$ cat src/rtl/fifo_wr_arb.sv
// Round-robin write arbiter feeding a shared syn_fifo, with burst limiting,
// credit-based back-pressure (level) and a sticky FIFO error flag.
module fifo_wr_arb #(
    parameter int NUM_REQ    = 4,
    parameter int DATA_WIDTH = 8,
    parameter int FIFO_SIZE  = 16,
    parameter int MAX_BURST  = 4,
    parameter int CNT_W      = $clog2(FIFO_SIZE) + 1
) (
    input  logic                          clk,
    input  logic                          rst,
    input  logic [NUM_REQ-1:0]            req,
    input  logic [NUM_REQ*DATA_WIDTH-1:0] req_data,
    output logic [NUM_REQ-1:0]            gnt,
    output logic                          fifo_wr_en,
    output logic [DATA_WIDTH-1:0]         fifo_wdata,
    input  logic                          fifo_rd_en,
    input  logic                          fifo_empty,
    input  logic                          fifo_full,
    input  logic                          fifo_overflow,
    output logic [CNT_W-1:0]              level,
    output logic                          err
);

    localparam int PTR_W  = (NUM_REQ > 1) ? $clog2(NUM_REQ) : 1;
    localparam int BCNT_W = $clog2(MAX_BURST + 1);

    localparam logic [CNT_W-1:0]  LVL_MAX   = CNT_W'(FIFO_SIZE);
    localparam logic [CNT_W-1:0]  LVL_WARN  = CNT_W'(FIFO_SIZE - 1);
    localparam logic [CNT_W-1:0]  CNT_ONE   = CNT_W'(1'b1);
    localparam logic [CNT_W-1:0]  CNT_ZERO  = CNT_W'(1'b0);
    localparam logic [BCNT_W-1:0] BCNT_MAX  = BCNT_W'(MAX_BURST);
    localparam logic [BCNT_W-1:0] BCNT_ONE  = BCNT_W'(1'b1);
    localparam logic [BCNT_W-1:0] BCNT_ZERO = BCNT_W'(1'b0);
    localparam logic [PTR_W-1:0]  PTR_LAST  = PTR_W'(NUM_REQ - 1);
    localparam logic [PTR_W-1:0]  PTR_ONE   = PTR_W'(1'b1);
    localparam logic [PTR_W-1:0]  PTR_ZERO  = PTR_W'(1'b0);

    typedef enum logic [0:0] {
        IDLE  = 1'b0,
        BURST = 1'b1
    } state_t;

    state_t                  state_r, state_nxt_s;
    logic [PTR_W-1:0]        rr_ptr_r, rr_ptr_nxt_s;
    logic [PTR_W-1:0]        owner_r, owner_nxt_s;
    logic [PTR_W-1:0]        gnt_idx_s;
    logic [BCNT_W-1:0]       bcnt_r, bcnt_nxt_s;
    logic [CNT_W-1:0]        level_r;
    logic                    err_r;
    logic                    wr_en_r;
    logic [DATA_WIDTH-1:0]   wdata_r;
    logic [NUM_REQ-1:0]      gnt_s;
    logic [PTR_W:0]          pick_s;
    logic                    credit_ok_s;
    logic                    accept_s;
    logic                    drain_s;

    // Returns {valid, index} of the first requester at or after ptr (wrapping).
    // Scanning from the far end lets the nearest hit overwrite earlier ones.
    function automatic logic [PTR_W:0] rr_pick(input logic [NUM_REQ-1:0] r,
                                               input logic [PTR_W-1:0]   ptr);
        logic [PTR_W:0]   res;
        logic [PTR_W-1:0] cand;
        res = {(PTR_W+1){1'b0}};
        for (int k = NUM_REQ - 1; k >= 0; k--) begin
            cand = PTR_W'((int'(ptr) + k) % NUM_REQ);
            if (r[cand]) begin
                res = {1'b1, cand};
            end else begin
                res = res;
            end
        end
        return res;
    endfunction

    assign credit_ok_s = (level_r < LVL_MAX) && !fifo_full;
    assign gnt         = gnt_s & {NUM_REQ{rst}};
    assign accept_s    = |(gnt & req);
    assign drain_s     = fifo_rd_en && !fifo_empty;

    // Next-state and grant decode; a burst release cycle never grants.
    always_comb begin
        state_nxt_s  = state_r;
        rr_ptr_nxt_s = rr_ptr_r;
        owner_nxt_s  = owner_r;
        bcnt_nxt_s   = bcnt_r;
        gnt_idx_s    = owner_r;
        gnt_s        = {NUM_REQ{1'b0}};
        pick_s       = rr_pick(req, rr_ptr_r);
        case (state_r)
            IDLE: begin
                if (credit_ok_s && pick_s[PTR_W]) begin
                    gnt_idx_s               = pick_s[PTR_W-1:0];
                    gnt_s[pick_s[PTR_W-1:0]] = 1'b1;
                    owner_nxt_s             = pick_s[PTR_W-1:0];
                    bcnt_nxt_s              = BCNT_ONE;
                    state_nxt_s             = BURST;
                end else begin
                    state_nxt_s = IDLE;
                end
            end
            BURST: begin
                if (!req[owner_r] || (bcnt_r == BCNT_MAX)) begin
                    state_nxt_s  = IDLE;
                    rr_ptr_nxt_s = (owner_r == PTR_LAST) ? PTR_ZERO : owner_r + PTR_ONE;
                    bcnt_nxt_s   = BCNT_ZERO;
                end else if (credit_ok_s) begin
                    gnt_s[owner_r] = 1'b1;
                    bcnt_nxt_s     = bcnt_r + BCNT_ONE;
                end else begin
                    state_nxt_s = BURST;
                end
            end
            default: begin
                state_nxt_s = IDLE;
            end
        endcase
    end

    // Arbitration state registers.
    always_ff @(posedge clk or negedge rst) begin
        if (!rst) begin
            state_r  <= IDLE;
            rr_ptr_r <= PTR_ZERO;
            owner_r  <= PTR_ZERO;
            bcnt_r   <= BCNT_ZERO;
        end else begin
            state_r  <= state_nxt_s;
            rr_ptr_r <= rr_ptr_nxt_s;
            owner_r  <= owner_nxt_s;
            bcnt_r   <= bcnt_nxt_s;
        end
    end

    // Credit counter: counts a beat as soon as it is accepted, not when written.
    always_ff @(posedge clk or negedge rst) begin
        if (!rst) begin
            level_r <= CNT_ZERO;
        end else begin
            case ({accept_s, drain_s})
                2'b10:   level_r <= level_r + CNT_ONE;
                2'b01:   level_r <= (level_r == CNT_ZERO) ? level_r : level_r - CNT_ONE;
                default: level_r <= level_r;
            endcase
        end
    end

    // Sticky error: overflow, or FIFO claims full while credit says otherwise.
    always_ff @(posedge clk or negedge rst) begin
        if (!rst) begin
            err_r <= 1'b0;
        end else if (fifo_overflow || (fifo_full && (level_r < LVL_WARN))) begin
            err_r <= 1'b1;
        end else begin
            err_r <= err_r;
        end
    end

    // Registered write port toward the FIFO; data holds between beats.
    always_ff @(posedge clk or negedge rst) begin
        if (!rst) begin
            wr_en_r <= 1'b0;
            wdata_r <= {DATA_WIDTH{1'b0}};
        end else begin
            wr_en_r <= accept_s;
            if (accept_s) begin
                wdata_r <= req_data[int'(gnt_idx_s)*DATA_WIDTH +: DATA_WIDTH];
            end else begin
                wdata_r <= wdata_r;
            end
        end
    end

    assign fifo_wr_en = wr_en_r;
    assign fifo_wdata = wdata_r;
    assign level      = level_r;
    assign err        = err_r;

    fifo_wr_arb_chk #(
        .NUM_REQ  (NUM_REQ),
        .FIFO_SIZE(FIFO_SIZE),
        .CNT_W    (CNT_W)
    ) u_chk (
        .clk      (clk),
        .rst      (rst),
        .req      (req),
        .gnt      (gnt),
        .level    (level_r),
        .fifo_full(fifo_full)
    );

endmodule

// Invariants of the arbiter: grant shape, credit gating and level bound.
module fifo_wr_arb_chk #(
    parameter int NUM_REQ   = 4,
    parameter int FIFO_SIZE = 16,
    parameter int CNT_W     = $clog2(FIFO_SIZE) + 1
) (
    input logic               clk,
    input logic               rst,
    input logic [NUM_REQ-1:0] req,
    input logic [NUM_REQ-1:0] gnt,
    input logic [CNT_W-1:0]   level,
    input logic               fifo_full
);

    localparam logic [CNT_W-1:0] LVL_MAX = CNT_W'(FIFO_SIZE);

    a_gnt_onehot: assert property (@(posedge clk) disable iff (!rst) $onehot0(gnt))
        else $error("gnt not one-hot");
    a_gnt_req: assert property (@(posedge clk) disable iff (!rst) ((gnt & ~req) == {NUM_REQ{1'b0}}))
        else $error("gnt without req");
    a_gnt_credit: assert property (@(posedge clk) disable iff (!rst)
        (|gnt) |-> ((level < LVL_MAX) && !fifo_full))
        else $error("gnt without credit");
    a_level_max: assert property (@(posedge clk) disable iff (!rst) (level <= LVL_MAX))
        else $error("level above FIFO_SIZE");

endmodule

$ cat config.mk
export PLATFORM = ihp-sg13g2
export DESIGN_NAME = fifo_wr_arb
export DESIGN_NICKNAME = d
export VERILOG_FILES = /design/src/rtl/fifo_wr_arb.sv
export SDC_FILE = /design/constraint.sdc
export NUM_CORES = 1
export LEC_CHECK = 0
export BUFFER_PORTS_ARGS = -buffer_cell sg13g2_buf_2
export CORE_AREA = 20 20 99 102
export DETAILED_ROUTE_END_ITERATION = 12
export DIE_AREA = 0 0 119 122
export PLACE_DENSITY_LB_ADDON = 0.25
export SLEW_MARGIN = 20
export SYNTH_ARGS = -nofsm -noshare
export SYNTH_HDL_FRONTEND = slang
export SYNTH_SLANG_ARGS = --single-unit
$ cat constraint.sdc
create_clock -name clk -period 1.4 [get_ports clk]
set_input_delay 0 -clock clk [delete_from_list [all_inputs] [get_ports clk]]
set_output_delay 0 -clock clk [all_outputs]
set_load 0.03 [all_outputs]
Yosys cells after proc, flatten, opt, wreduce, memory -nomap -nowiden
Cells that the tools add are included.
{"block": "classes", "add_sub_neg": 7, "order_cmp": 10, "n_eq_ne": 7, "shift": 1, "muxes": 34, "bitwise_logic": 3, "n_reduce_logical": 17}
{"operator": "$shiftx 32x6->8", "count": 1}
{"operator": "$mux 3", "count": 7}
{"operator": "$lt 2x3->1 const B", "count": 6}
{"operator": "$mux 4", "count": 3}
{"operator": "$bmux 1 s2", "count": 5}
{"operator": "$pmux 5 s2", "count": 1}
{"operator": "$mux 1", "count": 9}
{"operator": "$and 4x4->4", "count": 2}
{"operator": "$pmux 4 s2", "count": 1}
{"operator": "$logic_and 1x1->1", "count": 6}
{"operator": "$mux 2", "count": 3}
{"operator": "$pmux 3 s2", "count": 1}
{"operator": "$reduce_and 2->1", "count": 3}
{"operator": "$add 5x1->5 const B", "count": 1}
{"operator": "$logic_not 5->1", "count": 1}
{"operator": "$lt 5x4->1 const B", "count": 1}
{"operator": "$lt 5x5->1 const B", "count": 1}
{"operator": "$mux 5", "count": 1}
{"operator": "$sub 5x1->5 const B", "count": 1}
{"operator": "$add 2x1->2 const B", "count": 2}
{"operator": "$add 2x2->2 const B", "count": 2}
{"operator": "$demux 1 s2", "count": 2}
{"operator": "$eq 2x2->1 const B", "count": 2}
{"operator": "$ge 2x1->1 const B", "count": 2}
{"operator": "11 further kinds", "count": 15}
{"block": "totals", "reg_bits": 23, "output_inout_bits": 19, "wordCells": 87}

Logic depth before layout (Yosys ltp)
Gate-level depths: netlist of the first run.
{"block": "logic_depth", "word_depth": 19, "depth_mapped": 9, "depth_no_buf": 7}

Least setup slack after synthesis of the first run
OpenSTA, ideal clock, no wires.
{"block": "synth_timing", "kind": "register to register", "startpoint": "register level_r[4] (netlist: level[4])", "endpoint": "register wdata_r[6] (netlist: fifo_wdata[6])", "setup_ns": 0.134, "t_arrival_ns": 1.170, "required_ns": 1.266, "setup_slack_ns": 0.096, "stages_incl_launch_ff": 9, "n_path_buf": 1, "path_cell_list": "dfrbpq_1 nor2_2 o21ai_1 o21ai_1 nand2_2 inv_4 and2_2 buf_8 a221oi_1"}
{"block": "synth_via", "elab_chain_cells": 8, "word_cells_on_any_way": 13}
{"element": "from (decl)", "line": "49", "rtl": "logic [CNT_W-1:0] level_r;"}
{"element": "from (signal assigned)", "line": "142", "rtl": "2'b10: level_r <= level_r + CNT_ONE;"}
{"element": "from (signal assigned)", "line": "143", "rtl": "2'b01: level_r <= (level_r == CNT_ZERO) ? level_r : level_r - CNT_ONE;"}
{"element": "from (signal assigned)", "line": "144", "rtl": "default: level_r <= level_r;"}
{"element": "$lt 5x5->1 (*)", "line": "77", "rtl": "assign credit_ok_s = (level_r < LVL_MAX) && !fifo_full;"}
{"element": "$logic_and 1x1->1 (*)", "line": "77"}
{"element": "parallel branches: the longest is 6 deep, another holds $shiftx 32x6->8"}
{"element": "to (signal assigned)", "line": "164", "rtl": "wdata_r <= {DATA_WIDTH{1'b0}};"}
{"element": "to (signal assigned)", "line": "168", "rtl": "wdata_r <= req_data[int'(gnt_idx_s)*DATA_WIDTH +: DATA_WIDTH];"}
{"element": "to (signal assigned)", "line": "170", "rtl": "wdata_r <= wdata_r;"}
{"element": "to (decl)", "line": "52", "rtl": "logic [DATA_WIDTH-1:0] wdata_r;"}
Mark *: on every way between the ends.
A chain may end at the register's enable or synchronous reset.

Worst setup path in the final report of the first run
{"block": "layout_timing", "startpoint": "register rr_ptr_r[1]", "endpoint": "register wdata_r[3] (netlist: fifo_wdata[3])"}
{"block": "layout_via", "word_cells_on_any_way": 29}
{"element": "from (decl)", "line": "45", "rtl": "logic [PTR_W-1:0] rr_ptr_r, rr_ptr_nxt_s;"}
{"element": "from (signal assigned)", "line": "130", "rtl": "rr_ptr_r <= rr_ptr_nxt_s;"}
{"element": "$add 2x2->2", "line": "67", "rtl": "cand = PTR_W'((int'(ptr) + k) % NUM_REQ);"}
{"element": "$bmux 1 s2", "line": "68", "rtl": "if (r[cand]) begin"}
{"element": "$mux 1 (implied by the code)", "line": "68"}
{"element": "$mux 3 (3 in series)", "line": "68"}
{"element": "$mux 3 (*)", "line": "68"}
{"element": "$logic_and 1x1->1", "line": "93", "rtl": "if (credit_ok_s && pick_s[PTR_W]) begin"}
{"element": "$mux 2 (*)", "line": "93"}
{"element": "$mux 2 (*)", "line": "91", "rtl": "case (state_r)"}
{"element": "net gnt_idx_s[0]", "line": "47", "rtl": "logic [PTR_W-1:0] gnt_idx_s;"}
{"element": "$shiftx 32x6->8 (*)", "line": "168"}
The timed path passes the listed nets; every way through them passes the cells marked *. The select of a mux whose other input is x is not followed.

==> results.md, run 1 <==
* Drt initial violations at 85
* H-tree depth at 2
* Total track usage at 6.43%
* Worst slew margin at 90.8%
* Nets at 321
* Achievable Freq at 0.772 GHz
* Leak pwr at 162 nW
* Syn Area/Cell at 15.2 µm²
* Data required time at the worst endpoint at 1450 ps
* Synth-to-layout area growth at 20.7%
* Synth unique cells at 35
* Core footprint at 5950 µm²
* Syn_nets at 240
* 1st-pass router iterations at 4
* PD cells at 835 nW/µm²
* Status: completed
* Layout cell share with drive strength beyond 1 at 27.7%
* Die Ht at 122 µm
* Antenna cell count at 0
* Most common cell in the synthesized netlist: o21ai_1
* Clk sinks at 23
* Clock tree buffer depth at 2
* Final setup vio count at 0
* Die W at 119 µm
* Max-Cap Viols at 0
* FF-to-FF path depth at 8
* Via density at 6.05
* Cells after Synth at 198
* Max rail drop VDD at 8260 µV
* Drt wl/cell at 24.2 µm
* Unrepaired setup endpoints after global routing: no
* Final Core Density at 61.1%
* Area of the multi-input gates at 1650 µm²
* Final hold vios at 0
* Post-synthesis register bit count at 23
* Final setup margin at 105 ps
* Placed Cells at 271
* Post-DP HPWL at 5.53 mm
* CP Capture Type: flop
* WHS Endpoint: fifo_wdata[7]
* Site row count at 20
* Final Slew Violations at 0
* Vias in the first global route at 1693
* Starting Density at 50.6%
* TritonCTS Buffers at 5
* Most frequent cells after synthesis: o21ai_1 (28), dfrbpq_1 (23), and2_1 (17), nor2_1 (16), a22oi_1 (12)
* Initial antenna violation count at 0
* CTS Root Cell: buf_4
* Hold_ws at 30.3 ps
* Worst Min Path Start: req_data[15]
* TritonCTS clock tree: done
* Critical path class: flop to flop
* GR Overflow Total at 0
* Metal3 wire len at 3.02 mm
* Clk_skew at 5.00 ps
* Final Non-Filler Cells at 278
* Worst flop-to-flop path endpoint: fifo_wdata[3]
* Slew of the pin with the lowest slew margin at 230 ps
* Max-fanout violation count at 0
* Hold Crit Depth at 3
* CP Data Arrival Time at 1350 ps
* Top cell type by total area after synthesis: dfrbpq_1
* Share of the synthesized area in the top cell type at 37.4%
* Clock-pin transition on the worst setup and hold timing paths at 50 ps
* Worst-skew pair later-pin latency at 200 ps
* Fillers at 343
* GP Congestion at 0.548
* Port Buffer Count at 60
* Metal4 WL at 125 µm
* YS warnings at 1
* Storage cell area at 1130 µm²
* Synthesized area at 3010 µm²
* Crit Path Max Fanout at 7
* Fin crit share at 92.5%
* Die area at 14500 µm²
* Crit start category: flop
* Top FF cell, synth: dfrbpq_1
* Io pins at 61
* Tapcell Cnt at 0
* Largest net degree at the start of global routing at 9
* Reg2reg start: rr_ptr_r[1]
* First-pass GRT wire length at 10.3 mm
* ANT nets after route at 0
* Sequential fraction of the synthesis area at 37.4%
* Setup TNS at 0 ps
* Routed vias at 1681
* Post-Place Setup Slack at 87.5 ps
* Worst R2R Setup Slack at 110 ps
* Synth area leaders: dfrbpq_1 (37%), o21ai_1 (8.4%), and2_1 (5.1%), a221oi_1 (4.8%), a22oi_1 (4.3%)
* Min cycle time layout at 1290 ps
* Overall routed net length at 6.72 mm
* DRC violations left at 0
* Hold crit path type: primary input to flop
* Metal2 Wirelength at 3.57 mm
==> cells in the final DEF (no fill, tap or decap), drive strengths merged <==
cell,instances
nand3,4
nand3b,8
and3,2
o21ai,28
nand4,4
nand2,10
and2,18
mux4,1
a221oi,10
xnor2,1
inv,9
a21oi,4
buf,89
a22oi,12
dfrbpq,23
dlygate4sd3,1
nor3,3
or3,3
nor2,18
nor4,2
nor2b,6
xor2,2
or4,2
mux2,4
a21o,3
or2,4
nand2b,7
==> state kept, by name, indices dropped and copies added, names as in the netlist <==
name,count
state_r,1
level,5
err,1
rr_ptr_r,2
owner_r,2
bcnt_r,3
fifo_wr_en,1
fifo_wdata,8
==> how the worst max path moves through the flow <==
stage	cells past startpoint	from	to	slack, ps
3_3_place_gp	8	rr_ptr_r[1]	fifo_wdata[3]	100
3_5_place_dp	8	rr_ptr_r[1]	fifo_wdata[3]	90
5_1_grt	6	rr_ptr_r[0]	fifo_wdata[2]	1
4_1_cts	8	rr_ptr_r[1]	fifo_wdata[3]	70
6_report	8	rr_ptr_r[1]	fifo_wdata[3]	110
2_1_floorplan	8	level[4]	fifo_wdata[6]	100
==> where the power goes <==
group | switching [W] | internal, W | total (W)
clock | 0.000145 | 0.000134 | 0.000279
sequential | 0.000149 | 0.00125 | 0.00140
combinational | 0.000790 | 0.000567 | 0.00136
total | 0.00108 | 0.00195 | 0.00304
==> what timing repair did <==
action | CTS | global route
endpoints found under the hold margin | 1 | 0
hold buffers | 1 | 0
setup buffers | 0 | 0
resized for setup | 0 | 2
endpoints found under the setup margin | 0 | 6
==> cell families (layout without fill, tap and decap cells) <==
family | Yosys count | after routing | share of synthesized area (%)
buffers and inverters | 19 | 99 | 8.07
muxes | 5 | 5 | 3.67
xor gates and xnor gates | 3 | 3 | 1.45
AOI/OAI and AO/OA | 57 | 57 | 20.0
DFF | 23 | 23 | 37.4
and+or+nand+nor | 91 | 91 | 29.4
==> worst max-delay path, stage by stage (launching register included) <==
cell and delay, ps:
dfrbpq_1 230, nor2b_1 90, o21ai_1 120, nand4_1 140
and2_2 150, inv_2 70, buf_1 110, a22oi_1 100
a221oi_1 140
==> layout make-up <==
cell class                 instances  share of cell area (%)
sequential                        23                    31.0
multi-input combinational        156                    45.2
timing repair buffer              85                    20.2
inverter                           8                    1.40
clock buffer                       5                    2.00
clock inverter                     1                   0.150
==> per-layer routing <==
layer	share of wire, %	GRT usage (%)
Metal2	53	15.6
Metal3	45	10.7
Metal4	1.9	0.171
Metal5	0	0
==> stage by stage <==
step	power, W	cell area [µm²]
after floorplan	0.00243	3010
after global placement	0.00275	3540
after detailed placement	0.00276	3540
after CTS	0.00305	3630
after global routing	0.00322	3640
final	0.00304	3640
Power figures use the tool's default switching activity.
==> run 2: changes to the inputs <==
CORE_AREA = 25 25 108 111   (was 20 20 99 102)
DIE_AREA = 0 0 133 136   (was 0 0 119 122)
==> run 2 against run 1 <==
  * Routed wire length increased by 6.8%
  * Flip-flop and latch count unchanged
  * Critical path type unchanged
  * Sequential share of layout area decreased by 0.14 points
  * Clock skew about the same
  * Largest power group unchanged
  * Maximum frequency about the same
  * Total power increased by 0.79%
  * Combinational power about the same
  * Via count increased by 1.1%
  * Largest cell class unchanged
  * Die area increased by 25%
  * Core utilization decreased by 7.6 points
  * Sequential power about the same
==> results.md, run 2 (synthesis gave the netlist of run 1 again) <==
* Max-Cap Viols at 0
* Clock tree buffer depth at 2
* Site row count at 22
* Metal4 WL at 171 µm
* Antenna cell count at 0
* Hold crit path type: primary input to async pin
* DRC violations left at 0
* Area of the multi-input gates at 1640 µm²
* Die Ht at 136 µm
* 1st-pass router iterations at 4
* Post-Place Setup Slack at 57.8 ps
* Worst Setup SP: state_r
* Layout cell share with drive strength beyond 1 at 29.4%
* Max-fanout violation count at 0
* Synth-to-layout area growth at 22.0%
* Most common cell after layout, fill and taps aside: buf_2
* Reg2reg start: state_r
* CP Capture Type: flop
* Core footprint at 6870 µm²
* Via density at 6.02
* Pwr Total at 0.00306 W
* TritonCTS clock tree: done
* Initial antenna violation count at 0
* Slew of the pin with the lowest slew margin at 226 ps
* Starting Density at 43.9%
* Worst slew margin at 91.0%
* Clk_skew at 4.88 ps
* Max rail drop VDD at 7420 µV
* Clock-pin transition on the worst setup and hold timing paths at 40 ps
* ANT nets after route at 0
* Achievable Freq at 0.772 GHz
* First-pass GRT wire length at 10.8 mm
* Die area at 18100 µm²
* CP Data Arrival Time at 1350 ps
* GR Overflow Total at 0
* Fillers at 426
* H-tree depth at 2
* Clk sinks at 23
* Io pins at 61
* Total track usage at 5.44%
* Port Buffer Count at 60
* Worst R2R Setup Slack at 100 ps
* GP Congestion at 0.572
* Final setup vio count at 0
* Vias in the first global route at 1697
* Setup TNS at 0 ps
* Drt initial violations at 122
* Hold_ws at 19.5 ps
* Drt wl/cell at 25.4 µm
* Leak pwr at 214 nW
* Crit start category: flop
* Critical path class: flop to flop
* Overall routed net length at 7.17 mm
* Crit Path Max Fanout at 8
* CTS Root Cell: buf_4
* Worst-skew pair later-pin latency at 190 ps
* Metal2 Wirelength at 3.72 mm
* Fin crit share at 92.5%
* PD cells at 832 nW/µm²
* Most used cells in the layout excluding fill and tap cells: buf_2 (64), o21ai_1 (28), buf_1 (24)
* Data required time at the worst endpoint at 1450 ps
* Die W at 133 µm
* Tapcell Cnt at 0
* TritonCTS Buffers at 5
* Largest net degree at the start of global routing at 9
* Final Non-Filler Cells at 282
* Min cycle time layout at 1300 ps
* Status: completed
* Post-DP HPWL at 5.90 mm
* Storage cell area at 1130 µm²
* Final setup margin at 105 ps
* Metal3 wire len at 3.28 mm
* Final hold vios at 0
* Final Slew Violations at 0
* Max FFs per register at 8
* Placed Cells at 272
* Routed vias at 1699
* Nets at 325
==> run 2: changes by cell type in the layout (fill, tap and decap cells not counted) <==
cell	delta
and2_1	+1
and2_2	-1
buf_1	+1
buf_2	+3
dfrbpq_1	-4
dfrbpq_2	+4
==> run 2: layout make-up <==
type	count	share of cell area (%)
clock buffer	5	1.97
sequential	23	30.8
timing repair buffer	89	21.0
multi-input combinational	156	44.7
clock inverter	1	0.148
inverter	8	1.38
==> run 2: worst max-delay path: stages (launching register included) <==
cell	delay, ps
dfrbpq_1	230
or4_1	270
nand2_2	60
buf_1	160
buf_1	140
and2_1	100
a22oi_1	60
a221oi_1	130
==> run 2: where the power goes <==
group | switching, W | internal [W]
sequential | 0.000162 | 0.00126
combinational | 0.000785 | 0.000578
clock | 0.000139 | 0.000134
==> run 2: stage by stage <==
step / util, % / cell area (µm²)
6_report: 53.6 / 3680
5_1_grt: 53.6 / 3680
4_1_cts: 53.0 / 3640
3_5_place_dp: 51.7 / 3550
3_3_place_gp: 51.7 / 3550
2_1_floorplan: - / 3010
==> run 2: routing by layer <==
metal   up-vias  track usage (%)
Metal5        -                0
Metal1      904                -
Metal2      760             13.4
Metal3       33             8.88
Metal4        2                0
==> run 2: repair_timing <==
item	in CTS	in global routing
hold endpoints to repair	1	0
gates resized for setup	0	8
setup endpoints to repair	0	13
setup buffers	0	3
hold buffers	1	0
==> run 2: path summary, 6_finish.rpt <==
| path | cells after the start | endpoint |
|---|---|---|
| setup / recovery | 7 | fifo_wdata[7] |
| hold / removal | 1 | fifo_wdata[1] |
| setup reg to reg | 7 | fifo_wdata[7] |
| hold reg to reg | 2 | fifo_wdata[4] |
| max in group asynchronous | 3 | bcnt_r[1] |
| min in group clk | 3 | fifo_wdata[1] |
==> run 3: changes to the inputs <==
SETUP_SLACK_MARGIN = 0.5   (was not set)
==> run 3 against run 2 <==
  * Clock power up 5%
  * Core utilization up 8.1 points
  * Clock skew is 1.4 ps higher
  * Non-clock buffer count rose by 39
  * Sequential share of layout area down 3.9 points
  * Die area unchanged
  * Global-route usage up 0.89 points
  * Maximum frequency is 5.9% lower
  * Worst hold slack better by 20 ps
  * Via count is 15% higher
  * Critical path type is now flop to primary output
  * Critical endpoint is now gnt[1]
==> results.md, run 3 (synthesis gave the netlist of run 1 again) <==
* Max FFs per register at 8
* Worst Setup SP: rr_ptr_r[1]
* Drt initial violations at 195
* Via density at 6.11
* Die W at 133 µm
* Worst-skew pair later-pin latency at 200 ps
* Status: completed
* Final Slew Violations at 0
* DRC violations left at 0
* Starting Density at 43.9%
* Unrepaired setup endpoints after global routing: yes
* H-tree depth at 2
* CP Capture Type: primary output
* Clock-pin transition on the worst setup and hold timing paths at 40 ps
* Hold_ws at 39.5 ps
* Clk sinks at 23
* Achievable Freq at 0.726 GHz
* 1st-pass router iterations at 4
* Drt wl/cell at 26.4 µm
* Total track usage at 6.32%
* Final Core Density at 61.6%
* Critical path class: flop to primary output
* TritonCTS clock tree: done
* Max-fanout violation count at 0
* Post-DP HPWL at 6.24 mm
* Crit start category: flop
* Die Ht at 136 µm
* Most used cells in the layout excluding fill and tap cells: buf_2 (70), buf_1 (43), o21ai_1 (28)
* Final setup vio count at 0
* Vias in the first global route at 1904
* First-pass GRT wire length at 12.7 mm
* Slew of the pin with the lowest slew margin at 245 ps
* CP Data Arrival Time at 1380 ps
* Antenna cell count at 0
* Final setup margin at 22.8 ps
* PD cells at 849 nW/µm²
* Placed Area at 3580 µm²
* Hold crit path type: primary input to flop
* Max rail drop VDD at 14100 µV
* Worst slew margin at 90.2%
* TritonCTS Buffers at 5
* Final hold vios at 0
* Worst Min Path Start: req_data[9]
* Nets at 364
* Post-Place Setup Slack at 46.2 ps
* Fillers at 371
* ANT nets after route at 0
* Overall routed net length at 8.46 mm
* Clk_skew at 6.28 ps
* Synth-to-layout area growth at 40.4%
* Min cycle time layout at 1380 ps
* Reg2reg start: rr_ptr_r[1]
* Port Buffer Count at 60
* Max-Cap Viols at 0
* Layout cell share with drive strength beyond 1 at 34.6%
* Most common cell after layout, fill and taps aside: buf_2
* Clock tree buffer depth at 2
* Core footprint at 6870 µm²
* Fin crit share at 98.4%
* Crit Path Max Fanout at 6
* Routed vias at 1962
* Die area at 18100 µm²
* Largest net degree at the start of global routing at 9
* Leak pwr at 196 nW
* GP Congestion at 0.577
* Site row count at 22
* Io pins at 61
* Tapcell Cnt at 0
* GR Overflow Total at 0
* Data required time at the worst endpoint at 1400 ps
* Final instance area at 4230 µm²
* Initial antenna violation count at 0
* CTS Root Cell: buf_4
-- run 3: cell count changes in the layout (fill, tap and decap cells not counted), moves of 3 or more --
cell / change
buf_2: +6
buf_8: +14
buf_1: +19
dfrbpq_1: -3
and2_2: +3
and2_1: -3
dfrbpq_2: +3
-- run 3: repair_timing --
| action | CTS | global route |
|---|---|---|
| hold endpoints to repair | 1 | 0 |
| hold buffers | 1 | 0 |
| pin swaps | 22 | 20 |
| setup buffers | 27 | 13 |
| resized for setup | 38 | 8 |
| endpoints found under the setup margin | 26 | 27 |
-- run 3: metrics by stage --
step | std cells | TNS [ps] | power, W
2_1_floorplan | 198 | 0 | 0.00248
3_3_place_gp | 274 | 0 | 0.00278
3_5_place_dp | 274 | 0 | 0.00281
4_1_cts | 308 | 0 | 0.00342
5_1_grt | 321 | -1190 | 0.00381
6_report | 321 | 0 | 0.00359
-- run 3: worst paths after layout --
kind | to | cells after the start | slack, ps
hold reg to reg | fifo_wdata[4] | 2 | 310
hold / removal | fifo_wdata[1] | 3 | 40
min in group asynchronous | level[4] | 2 | 210
setup / recovery | gnt[1] | 9 | 20
max in group asynchronous | fifo_wdata[5] | 3 | 870
setup reg to reg | fifo_wdata[7] | 11 | 30
-- run 3: area by class of cell --
type | count | area (µm²) | area share [%]
flip-flops and latches | 23 | 1140 | 26.9
multi-input cells | 156 | 1650 | 39.1
inverters | 8 | 67.1 | 1.59
clock inverters | 1 | 5.44 | 0.129
repair buffers | 128 | 1290 | 30.6
clock buffers | 5 | 72.6 | 1.72
-- run 3: routing by layer --
layer | part of all wire (%) | up-vias | routed length, µm | track usage, %
Metal1 | - | 986 | - | -
Metal2 | 50 | 907 | 4220 | 16.0
Metal3 | 46 | 69 | 3860 | 9.90
Metal4 | 4.4 | 0 | 374 | 0.184
Metal5 | 0 | - | 0 | 0
-- run 3: worst max-delay path, stage by stage (launching register included) --
cell and delay (ps):
dfrbpq_2 210, nor2b_1 80, o21ai_1 120, buf_1 100
nand4_1 140, buf_2 140, buf_8 80, o21ai_1 100
and2_2 140, buf_8 80
-- run 3: report_power, final --
| group | total (W) | switching (W) | internal (W) |
|---|---|---|---|
| clock network | 0.000286 | 0.000152 | 0.000134 |
| logic | 0.00189 | 0.000957 | 0.000935 |
| registers | 0.00141 | 0.000145 | 0.00127 |
| total | 0.00359 | 0.00125 | 0.00234 |
